===== src/rtl/credit_input_buffer_if.sv =====
// Receive-side credit link bundle between an upstream router output and a
// credit_input_buffer. The master side drives the flit and the pop request;
// the slave side (the buffer) returns head flit, occupancy, credit and error.
//
// Handshake semantics: valid_i marks a flit that upstream sends only while it
// holds a credit, so there is no ready signal; rd_i pops the head flit in the
// cycle it is high when valid_o is high; each accepted pop returns exactly one
// credit_o pulse on the following cycle.
interface credit_input_buffer_if #(
    parameter int DATA_W = 34,
    parameter int CNT_W  = 3
);
    logic              valid_i;
    logic [DATA_W-1:0] data_i;
    logic              rd_i;
    logic              valid_o;
    logic [DATA_W-1:0] data_o;
    logic              credit_o;
    logic [CNT_W-1:0]  count_o;
    logic              overflow_o;

    modport master (
        output valid_i, data_i, rd_i,
        input  valid_o, data_o, credit_o, count_o, overflow_o
    );

    modport slave (
        input  valid_i, data_i, rd_i,
        output valid_o, data_o, credit_o, count_o, overflow_o
    );
endinterface


===== src/rtl/credit_input_buffer.sv =====
// Router input-port buffer on the receive end of a credit link. Flits are held
// in a DEPTH-entry circular FIFO presented first-word-fall-through, and every
// dequeued flit returns one credit pulse upstream one cycle after the pop, so
// credits handed back can never outrun the slots actually freed.
module credit_input_buffer #(
    parameter int DATA_W = 34,
    parameter int DEPTH  = 5,
    parameter int CNT_W  = 3
) (
    input  logic                  clk,
    input  logic                  rst,
    credit_input_buffer_if.slave  bus
);
    localparam int PTR_W = (DEPTH > 1) ? $clog2(DEPTH) : 1;
    localparam logic [PTR_W-1:0] LP_LAST  = PTR_W'(DEPTH - 1);
    localparam logic [CNT_W-1:0] LP_DEPTH = CNT_W'(DEPTH);

    logic [DATA_W-1:0] r_mem [DEPTH];
    logic [PTR_W-1:0]  r_wr_ptr;
    logic [PTR_W-1:0]  r_rd_ptr;
    logic [CNT_W-1:0]  r_count;
    logic              r_credit;
    logic              r_overflow;

    logic w_full;
    logic w_empty;
    logic w_pop;
    logic w_push;
    logic w_overflow;

    // A full buffer still accepts a write when the head leaves in the same cycle.
    always_comb begin
        w_full     = (r_count == LP_DEPTH);
        w_empty    = (r_count == '0);
        w_pop      = bus.rd_i & ~w_empty;
        w_push     = bus.valid_i & (~w_full | w_pop);
        w_overflow = bus.valid_i & w_full & ~w_pop;
    end

    // Pointers, occupancy, credit return and sticky overflow; reset drops all flits silently.
    always_ff @(posedge clk) begin
        if (rst) begin
            r_wr_ptr   <= '0;
            r_rd_ptr   <= '0;
            r_count    <= '0;
            r_credit   <= 1'b0;
            r_overflow <= 1'b0;
        end else begin
            if (w_push) begin
                r_wr_ptr <= (r_wr_ptr == LP_LAST) ? '0 : r_wr_ptr + PTR_W'(1);
            end
            if (w_pop) begin
                r_rd_ptr <= (r_rd_ptr == LP_LAST) ? '0 : r_rd_ptr + PTR_W'(1);
            end
            case ({w_push, w_pop})
                2'b10:   r_count <= r_count + CNT_W'(1);
                2'b01:   r_count <= r_count - CNT_W'(1);
                default: r_count <= r_count;
            endcase
            r_credit <= w_pop;
            if (w_overflow) begin
                r_overflow <= 1'b1;
            end
        end
    end

    // Flit storage is never cleared; stale entries are hidden behind valid_o.
    always_ff @(posedge clk) begin
        if (w_push && !rst) begin
            r_mem[r_wr_ptr] <= bus.data_i;
        end
    end

    assign bus.valid_o    = ~w_empty;
    assign bus.data_o     = r_mem[r_rd_ptr];
    assign bus.credit_o   = r_credit;
    assign bus.count_o    = r_count;
    assign bus.overflow_o = r_overflow;
endmodule


===== src/flat_wrapper.sv =====
// flat-port wrapper written by rule: the top's interface ports become plain ports
module credit_input_buffer_flat 
#(
    parameter int DATA_W = 34,
    parameter int DEPTH  = 5,
    parameter int CNT_W  = 3
)
  (clk, rst, bus_valid_i, bus_data_i, bus_rd_i, bus_valid_o, bus_data_o, bus_credit_o, bus_count_o, bus_overflow_o);
  credit_input_buffer_if #(.DATA_W(DATA_W), .CNT_W(CNT_W)) bus_i ();
  input  logic clk;
  input  logic rst;
  input wire logic [$bits(bus_i.valid_i)-1:0] bus_valid_i;
  input wire logic [$bits(bus_i.data_i)-1:0] bus_data_i;
  input wire logic [$bits(bus_i.rd_i)-1:0] bus_rd_i;
  output wire logic [$bits(bus_i.valid_o)-1:0] bus_valid_o;
  output wire logic [$bits(bus_i.data_o)-1:0] bus_data_o;
  output wire logic [$bits(bus_i.credit_o)-1:0] bus_credit_o;
  output wire logic [$bits(bus_i.count_o)-1:0] bus_count_o;
  output wire logic [$bits(bus_i.overflow_o)-1:0] bus_overflow_o;
  assign bus_i.valid_i = bus_valid_i;
  assign bus_i.data_i = bus_data_i;
  assign bus_i.rd_i = bus_rd_i;
  assign bus_valid_o = bus_i.valid_o;
  assign bus_data_o = bus_i.data_o;
  assign bus_credit_o = bus_i.credit_o;
  assign bus_count_o = bus_i.count_o;
  assign bus_overflow_o = bus_i.overflow_o;
  credit_input_buffer #(.DATA_W(DATA_W), .DEPTH(DEPTH), .CNT_W(CNT_W)) u_core (.clk(clk), .rst(rst), .bus(bus_i));
endmodule

===== config.mk =====
export PLATFORM = ihp-sg13g2
export DESIGN_NAME = credit_input_buffer_flat
export DESIGN_NICKNAME = d
export VERILOG_FILES = /design/src/rtl/credit_input_buffer_if.sv /design/src/rtl/credit_input_buffer.sv /design/src/flat_wrapper.sv
export SDC_FILE = /design/constraint.sdc
export NUM_CORES = 1
export LEC_CHECK = 0
export BUFFER_PORTS_ARGS = -buffer_cell sg13g2_buf_2
export CAP_MARGIN = 20
export CORE_ASPECT_RATIO = 0.9
export CORE_MARGIN = 24
export CORE_UTILIZATION = 45
export CTS_BUF_LIST = sg13g2_buf_4
export CTS_CLUSTER_DIAMETER = 30
export CTS_CLUSTER_SIZE = 6
export DETAILED_ROUTE_END_ITERATION = 8
export PLACE_DENSITY = 0.64
export SETUP_SLACK_MARGIN = 0.15
export SYNTH_ARGS = -nofsm -noshare
export SYNTH_HDL_FRONTEND = slang
export SYNTH_SLANG_ARGS = --single-unit

===== constraint.sdc =====
create_clock -name clk -period 1.5 [get_ports clk]
set_input_delay 0.3 -clock clk [delete_from_list [all_inputs] [get_ports clk]]
set_output_delay 0.3 -clock clk [all_outputs]
set_load 0.05 [all_outputs]

==> reports/results.ini, run 1 <==
[worst_setup_path]
r2r_end=u_core.r_mem[3][9]
critPathMaxFanout=4
start_kind=register
required_ns=1.20
r2r_cells=6
reg2reg_from=u_core.r_wr_ptr[1]
end_kind=output port
r2r_setup_slack_ns=0.23
cp-endpoint=bus_data_o[12]
critPathKind=reg -> out
cp.arrival_ns=1.35

[logic_synthesis]
synth.distinct_cells=32
ys_seq_area_share_pct=58.8
synth_area_mm2=0.0153
synth-compound-area-share_pct=1.40
synth_seq_cells=184
yosysWarnings=1
syn_area_per_cell_um2=28.7
synthMuxAreaShare_pct=33.0
synth_comb_area_leader=multiplexers
synth_simple_gate_area_share_pct=2.57
synth_xor_xnor_area_share_pct=0.189
syn_inst=534

[hold_path]
hp-start=rst
worstHoldPathType=in -> reg

[detailed_routing]
drcViolationCount=0
viasPerCell=5.57
num_vias=4903
drt_iter0_markers=134
ant_nets=0
wl_per_cell_um=29.8
drt_first_pass_iters=4
wirelength_mm=26.3

[timing]
final.setup.tns_ns=-3.82
slew_headroom_pct=90.4
setup_viol=34
fanout_violations=1
layout_min_cycle_time_ns=1.65
tightest_slew_ns=0.241
hold_violations=0
max_freq_ghz=0.607
slew_viol_final=0
rsz0062_at_grt=true
worst_slack_ns=-0.148
min_period_over_period_pct=110
finalClockSkew_ns=0.00955

[placement]
placed_cell_area_mm2=0.0176
place.gp.congestion=0.517
io_buffers=77
dp_hpwl_mm=19.7
place_inst=812

[floorplanning]
die_h_um=223
dieWidth_um=243
num_rows=45
start_util_pct=46.4
pin_count=78
core_area_mm2=0.0331
die_area_mm2=0.0541
tapCellCount=0

[power]
irDropWorstVdd_v=0.0102
leakagePower_nw=1010
p_total_w=0.0128
power_density_mw_per_mm2=675

[global_route]
overflow=0
grt_pass1_wl_mm=39.8
antenna_found_initial=0
track_usage_pct=6.52
grt_max_degree=17
first_global_vias=5471

[clock_network]
clk_path_buf_depth=3
cts_tree=built
cts_root_buf=buf_4
clk_pin_slew_worst_paths_ns=0.05
clk_latency_ns=0.40
numCtsBuffers=49
clock_sinks=184
cts_hold_buf=0
cts_max_level=5

[run]
max_cap_viol_count=0

[cells_and_area]
final_nets=912
syn2layout_area_growth_pct=24.0
antenna_cells=0
layout.cells.non_filler=880
utilization_pct=57.5
drive_above_1_share_pct=25.2
fillers=1680
fin_area_mm2=0.0190

[run_status]
violations=max-fanout violations, negative setup slack
status=finished, violations left

==> cell type report <==
class | count | area (µm²) | share of cell area [%]
clock buffer | 49 | 711 | 3.74
clock inverter | 8 | 43.5 | 0.229
inverter | 3 | 16.3 | 0.0859
multi-input combinational | 305 | 5700 | 30.0
sequential | 184 | 9020 | 47.4
tie | 184 | 1340 | 7.02
timing repair buffer | 147 | 2190 | 11.5
==> repair_timing <==
action / CTS / global route
setup buffers: 5 / 6
pin swaps: 1 / 1
gates resized for setup: 58 / 19
setup endpoints to repair: 35 / 36
==> stage by stage <==
stage | hold slack, ns | setup WS, ns
global route | 0.0242 | -0.256
global placement | 0.277 | 0.103
CTS | 0.0477 | -0.193
floorplan | 0.297 | 0.162
finish | 0.0701 | -0.148
detailed placement | 0.286 | 0.0670
==> cell usage in the layout (no fill, tap or decap), types with 10 or more instances in the layout <==
cell type | synthesis | routed
mux2_2 | 34 | 38
buf_4 | 3 | 79
dfrbpq_1 | 184 | 179
buf_8 | 16 | 35
buf_1 | 10 | 20
mux4_1 | 34 | 34
inv_1 | 3 | 11
buf_2 | 12 | 56
mux2_1 | 170 | 166
tiehi | 1 | 184
a21oi_1 | 10 | 10
==> cells in the mapped netlist <==
library cell,number,area (µm²)
a21oi_1,10,90.7
a221oi_1,2,29.0
a22oi_1,2,21.7
and2_1,2,18.1
and3_1,1,12.7
and4_1,1,14.5
buf_1,10,72.6
buf_2,12,109
buf_4,3,43.5
buf_8,16,377
dfrbpq_1,184,9010
inv_1,3,16.3
mux2_1,170,3080
mux2_2,34,679
mux4_1,34,1300
nand2_1,9,65.3
nand2b_1,2,18.1
nand3_1,1,9.07
nand4_1,2,21.8
nor2_1,9,65.3
nor2b_1,5,45.4
nor3_1,4,36.3
nor4_1,1,10.9
o21ai_1,8,72.6
or2_1,1,9.07
or2_2,1,10.9
or3_1,2,25.4
or3_2,1,14.5
or4_2,1,16.3
tiehi,1,7.26
xnor2_1,1,14.5
xor2_1,1,14.5
==> sequential cells by signal, indices dropped and copies added, names as in the netlist, named ones only <==
name                   flops
u_core.bus.count_o         3
u_core.r_mem             170
u_core.r_wr_ptr            3
u_core.bus.credit_o        1
u_core.bus.overflow_o      1
u_core.r_rd_ptr            3
==> layer usage <==
| metal | part of all wire [%] | global-route usage, % | wire [µm] | vias to the layer above |
|---|---|---|---|---|
| Metal5 | 0 | 0 | 0 | - |
| Metal4 | 0.78 | 0 | 204 | 0 |
| Metal1 | - | - | - | 2653 |
| Metal3 | 45 | 10.9 | 11900 | 45 |
| Metal2 | 54 | 15.7 | 14100 | 2205 |
==> worst max-delay path, stage by stage (launching register included) <==
cell and delay [ns]:
dfrbpq_2 0.26, buf_8 0.12, buf_8 0.07, mux4_1 0.21
mux2_2 0.18, buf_8 0.11
==> kinds of logic after synthesis <==
logic type             count (synthesis)
other                                  1
buffers and inverters                 44
AO/OA/AOI/OAI                         22
flip-flops                           184
XOR/XNOR                               2
multiplexers                         238
AND/OR/NAND/NOR                       43
==> power breakdown <==
part | internal (W) | switching (W)
Clock | 0.00121 | 0.00118
Sequential | 0.00791 | 0.000343
Combinational | 0.00125 | 0.000936
==> worst min-delay path by stage <==
| stage | slack [ns] | depth (start not counted) | endpoint |
|---|---|---|---|
| after floorplan | 0.30 | 2 | register |
| after global placement | 0.28 | 2 | u_core.bus.overflow_o |
| after detailed placement | 0.29 | 2 | u_core.bus.overflow_o |
| after CTS | 0.05 | 2 | u_core.bus.count_o[0] |
| after global routing | 0.02 | 2 | u_core.bus.count_o[0] |
| final | 0.07 | 2 | u_core.bus.count_o[0] |
Note: power is estimated with default switching activity, not from simulation.
==> inputs of run 2 (changes only) <==
--- a/config.mk
+++ b/config.mk
@@ -7,14 +7,14 @@
 export LEC_CHECK = 0
 export BUFFER_PORTS_ARGS = -buffer_cell sg13g2_buf_2
 export CAP_MARGIN = 20
-export CORE_ASPECT_RATIO = 0.9
+export CORE_ASPECT_RATIO = 0.8
 export CORE_MARGIN = 24
 export CORE_UTILIZATION = 45
 export CTS_BUF_LIST = sg13g2_buf_4
 export CTS_CLUSTER_DIAMETER = 30
 export CTS_CLUSTER_SIZE = 6
 export DETAILED_ROUTE_END_ITERATION = 8
-export PLACE_DENSITY = 0.64
+export PLACE_DENSITY = 0.75
 export SETUP_SLACK_MARGIN = 0.15
 export SYNTH_ARGS = -nofsm -noshare
 export SYNTH_HDL_FRONTEND = slang
==> reports/results.ini, run 2 (synthesis results as in run 1) <==
[worst_setup_path]
cpPeakStageDelay_ns=0.26  ; about the same
end_kind=output port
r2r_setup_slack_ns=0.22  ; about the same
critPathMaxFanout=5  ; +1
critPathKind=reg -> out
crit_slowest_cell=mux4_1
cp.arrival_ns=1.34  ; about the same
crit_path_cell_trace=buf_16 > buf_1 > mux4_1 > mux2_1 > buf_4
cpLargestDelayFamily=multiplexers
start_kind=register
critPathBufInv=3  ; unchanged
required_ns=1.20  ; about the same

[power]
pwr-share-clk_pct=18.7  ; about the same
switching_share_pct=18.9  ; -0.28 points
intPower_w=0.0103  ; -0.51%
switching_power_w=0.00241  ; -2.3%
p_total_w=0.0127  ; -0.85%
leakagePower_nw=1050  ; +4.2%
p_seq_share_pct=64.7  ; +0.4 points
comb_power_share_pct=16.6  ; -0.5 points
irDropWorstVdd_v=0.00597  ; -42%
power_density_mw_per_mm2=676  ; +0.15%

[timing]
rsz0062_at_grt=true
max_freq_ghz=0.611  ; +0.60%
tightest_slew_ns=0.226  ; -0.0151 ns
layout_min_cycle_time_ns=1.64  ; -0.00980 ns
setup_viol=34  ; unchanged
finalClockSkew_ns=0.00817  ; -0.00139 ns
min_period_over_period_pct=109  ; -0.65 points
hold_ws_ns=0.0879  ; +0.0177 ns
slew_headroom_pct=91.0  ; +0.60 points
hold_violations=0  ; unchanged
worst_slack_ns=-0.138  ; +0.00980 ns
final.setup.tns_ns=-2.60  ; +1.23 ns
fanout_violations=1  ; unchanged
slew_viol_final=0  ; unchanged

[floorplanning]
core_area_mm2=0.0335  ; +1.2%
pin_count=78  ; unchanged
start_util_pct=45.8  ; -0.56 points
tapCellCount=0  ; unchanged
dieWidth_um=254  ; +4.9%
die_h_um=213  ; -4.5%
num_rows=43  ; -4.4%
die_area_mm2=0.0542  ; +0.16%

[placement]
dp_hpwl_mm=18.0  ; -8.3%
io_buffers=77  ; unchanged
place_ws_ns=0.0562  ; -0.0108 ns
placed_cell_area_mm2=0.0175  ; -0.21%
place.gp.congestion=0.492  ; -4.9%

[detailed_routing]
num_vias=4714  ; -3.9%
ant_nets=0  ; unchanged
drcViolationCount=0  ; unchanged
drt_iter0_markers=153  ; +14%
route.metal3.wl_mm=11.0  ; -7.7%
wl_metal4_um=55  ; -73%
wirelength_mm=24.1  ; -8.3%
wl_per_cell_um=27.5  ; -7.8%
wl_metal2_mm=13.0  ; -7.9%
route.top_layer_used=Metal4
drt_first_pass_iters=4  ; unchanged
viasPerCell=5.39  ; -3.3%

[global_route]
first_global_vias=5328  ; -2.6%
overflow=0  ; unchanged
grt_pass1_wl_mm=36.9  ; -7.3%
antenna_found_initial=0  ; unchanged
track_usage_pct=5.92  ; -0.60 points
grt_max_degree=17  ; unchanged

[clock_network]
clk_latency_ns=0.39  ; about the same
clock_sinks=184  ; unchanged
cts_max_level=5  ; unchanged
numCtsBuffers=49  ; unchanged
cts_tree=built
cts_hold_buf=0  ; unchanged
clk_pin_slew_worst_paths_ns=0.04  ; about the same
cts_root_buf=buf_4
clk_path_buf_depth=3  ; unchanged

[run_status]
violations=max-fanout violations, negative setup slack
status=finished, violations left

[run]
max_cap_viol_count=0  ; unchanged

[cells_and_area]
fin_area_mm2=0.0188  ; -1.0%
final_cell_mix=tiehi (184), dfrbpq_1 (180), mux2_1 (167), buf_4 (83), buf_2 (53)
syn2layout_area_growth_pct=22.8
regMostFlops=u_core.r_mem
antenna_cells=0  ; unchanged
largest_reg_flops=170  ; unchanged
layout_commonest_cell=tiehi
drive_above_1_share_pct=24.3  ; -0.88 points
final_nets=907  ; -0.55%

[hold_path]
worstHoldPathType=in -> reg

-- run 2: changes by cell type in the layout (fill, tap and decap cells not counted), sizes merged --
cell  before  now
buf      196  191
-- run 2: through the flow --
step	utilization, %	instances
final	56.3	875
after global routing	56.3	875
after CTS	55.9	868
after detailed placement	52.4	810
after global placement	52.4	810
after floorplan	-	717
-- run 2: worst paths after layout --
path                         startpoint                    end  depth (start not counted)
setup reg to reg  u_core.bus.count_o[1]     u_core.r_mem[4][8]                          6
setup / recovery               register         bus_data_o[20]                          5
hold reg to reg   u_core.bus.overflow_o  u_core.bus.overflow_o                          2
hold / removal                      rst     u_core.r_wr_ptr[1]                          2
-- run 2: routing by layer --
layer / up-vias / track usage [%]
Metal1: 2645 / -
Metal2: 2055 / 13.9
Metal3: 14 / 10.2
Metal4: 0 / 0
Metal5: - / 0
-- run 2: worst reg2reg max path: stages (launching register included) --
cell	delay [ns]
dfrbpq_2	0.20
or2_2	0.14
o21ai_1	0.20
or4_2	0.20
buf_8	0.09
buf_2	0.12
mux2_2	0.20
-- run 2: final cells by class --
cell class	count	area, µm²
Clock inverter	8	43.5
Timing Repair Buffer	142	2000
Fill cell	1675	14600
Tie cell	184	1340
Sequential cell	184	9020
Inverter	3	16.3
Clock buffer	49	711
Multi-Input combinational cell	305	5700
-- run 2: timing repair --
action	in CTS	in global routing
setup endpoints to repair	35	36
resized for setup	59	11
pin swaps	1	1
setup buffers	1	7
-- run 2: power by group through the flow --
| stage | Sequential (W) | Combinational (W) | Clock (W) |
|---|---|---|---|
| floorplan | 0.00820 | 0.00149 | 0 |
| global placement | 0.00831 | 0.00190 | 0 |
| detailed placement | 0.00833 | 0.00192 | 0 |
| CTS | 0.00825 | 0.00210 | 0.00241 |
| global route | 0.00832 | 0.00226 | 0.00262 |
| finish | 0.00824 | 0.00211 | 0.00238 |
==> inputs of run 3 (changes only) <==
--- a/config.mk
+++ b/config.mk
@@ -15,6 +15,7 @@
 export CTS_CLUSTER_SIZE = 6
 export DETAILED_ROUTE_END_ITERATION = 8
 export PLACE_DENSITY = 0.75
+export REMOVE_ABC_BUFFERS = 1
 export SETUP_SLACK_MARGIN = 0.15
 export SYNTH_ARGS = -nofsm -noshare
 export SYNTH_HDL_FRONTEND = slang
==> reports/results.ini, run 3 (synthesis results as in run 1) <==
[cells_and_area]
drive_above_1_share_pct=24.1  ; -0.24 points
syn2layout_area_growth_pct=23.9
regMostFlops=u_core.r_mem
antenna_cells=0  ; unchanged
largest_reg_flops=170  ; unchanged
final_nets=924  ; +1.9%
layout_commonest_cell=tiehi
layout.cells.non_filler=892  ; +1.9%
final_cell_mix=tiehi (184), dfrbpq_1 (181), mux2_1 (165), buf_4 (80), buf_2 (52)
utilization_pct=56.8  ; +0.52 points

[placement]
io_buffers=77  ; unchanged
place_ws_ns=0.0525  ; -0.00366 ns
dp_hpwl_mm=19.0  ; +5.2%
place.gp.congestion=0.520  ; +5.7%
place_inst=818  ; +0.99%

[timing]
setup_viol=34  ; unchanged
worst_slack_ns=-0.0790  ; +0.0587 ns
min_period_over_period_pct=105  ; -3.9 points
finalClockSkew_ns=0.00837  ; +0.000209 ns
slew_headroom_pct=90.8  ; -0.20 points
layout_min_cycle_time_ns=1.58  ; -0.0587 ns
rsz0062_at_grt=true
hold_violations=0  ; unchanged
fanout_violations=1  ; unchanged
hold_ws_ns=0.0638  ; -0.0241 ns
slew_viol_final=0  ; unchanged
max_freq_ghz=0.633  ; +3.7%
tightest_slew_ns=0.231  ; +0.00513 ns

[worst_setup_path]
cp.arrival_ns=1.28  ; -0.06 ns
required_ns=1.20  ; about the same
r2r_setup_slack_ns=0.22  ; about the same
critPathKind=reg -> out
crit_slowest_cell=mux4_1
end_kind=output port
reg2reg_from=u_core.r_wr_ptr[1]
r2r_cells=6  ; unchanged
start_kind=register
critPathMaxFanout=8  ; +3
r2r_end=u_core.r_mem[2][6]
cpPeakStageDelay_ns=0.22  ; -0.04 ns
crit_path_cell_trace=buf_16 > buf_2 > mux4_1 > mux2_2 > buf_8

[global_route]
antenna_found_initial=0  ; unchanged
overflow=0  ; unchanged
track_usage_pct=6.15  ; +0.23 points
grt_pass1_wl_mm=38.6  ; +4.7%
grt_max_degree=17  ; unchanged
first_global_vias=5430  ; +1.9%

[power]
power_density_mw_per_mm2=673  ; -0.50%
leakagePower_nw=1040  ; -1.3%
irDropWorstVdd_v=0.00590  ; -1.2%
p_total_w=0.0128  ; +0.42%

[clock_network]
cts_tree=built
clk_path_buf_depth=3  ; unchanged
numCtsBuffers=49  ; unchanged
clk_latency_ns=0.39  ; about the same
cts_root_buf=buf_4
clock_sinks=184  ; unchanged
cts_max_level=5  ; unchanged
clk_pin_slew_worst_paths_ns=0.04  ; about the same

[run_status]
violations=max-fanout violations, negative setup slack
status=finished, violations left

[floorplanning]
start_util_pct=45.8  ; unchanged
core_area_mm2=0.0335  ; unchanged
die_h_um=213  ; unchanged
die_area_mm2=0.0542  ; unchanged
num_rows=43  ; unchanged
dieWidth_um=254  ; unchanged
pin_count=78  ; unchanged
tapCellCount=0  ; unchanged

[detailed_routing]
drt_first_pass_iters=4  ; unchanged
num_vias=4804  ; +1.9%
wirelength_mm=24.9  ; +3.6%
ant_nets=0  ; unchanged
viasPerCell=5.39  ; about the same
wl_per_cell_um=28.0  ; +1.6%
drt_iter0_markers=178  ; +16%
drcViolationCount=0  ; unchanged

[run]
max_cap_viol_count=0  ; unchanged

[hold_path]
worstHoldPathType=in -> reg
hold_depth=2  ; unchanged
hp-start=rst
min_to=u_core.r_wr_ptr[0]

-- run 3: worst max-delay path by stage --
stage,start,endpoint,slack [ns]
2_1_floorplan,u_core.bus.count_o[1],u_core.r_mem[2][0],-1.30
3_3_place_gp,bus_rd_i,u_core.r_mem[3][18],0.06
3_5_place_dp,bus_rd_i,u_core.r_mem[4][7],0.05
4_1_cts,register,bus_data_o[11],-0.15
5_1_grt,register,bus_data_o[11],-0.19
6_report,register,bus_data_o[17],-0.08
-- run 3: what timing repair did --
| action | 4_1_cts | 5_1_grt |
|---|---|---|
| hold buffers | 0 | 0 |
| setup buffers | 1 | 16 |
| gates resized for setup | 51 | 24 |
| pin swaps | 0 | 2 |
| endpoints found under the setup margin | 34 | 72 |
-- run 3: final cells by class --
cell class / instances / area (µm²)
multi-input combinational: 305 / 5710
clock buffer: 49 / 711
tie: 184 / 1340
inverter: 3 / 16.3
fill: 1691 / 14500
clock inverter: 8 / 43.5
sequential: 184 / 9020
timing repair buffer: 159 / 2160
-- run 3: where the power goes --
group | total (W) | switching [W] | internal (W)
Clock | 0.00240 | 0.00118 | 0.00121
Sequential | 0.00824 | 0.000335 | 0.00791
Combinational | 0.00215 | 0.000924 | 0.00122
Total | 0.0128 | 0.00244 | 0.0103
-- run 3: layer usage --
metal	vias to the layer above	GRT usage, %	wire length (µm)
Metal1	2680	-	-
Metal2	2112	14.1	12900
Metal3	12	10.8	12000
Metal4	0	0.00809	35
Metal5	-	0	0
-- run 3: through the flow --
stage / setup TNS, ns / area (µm²)
after floorplan: -150.81 / 16100
after global placement: 0 / 17600
after detailed placement: 0 / 17600
after CTS: -4.08 / 18700
after global routing: -5.52 / 19000
final: -1.76 / 19000
-- run 3: worst max-delay path: cells and delay by family, from the launching register on --
family | cells | cell delay (ns)
flops | 1 | 0.21
buf+inv | 3 | 0.29
mux | 2 | 0.38
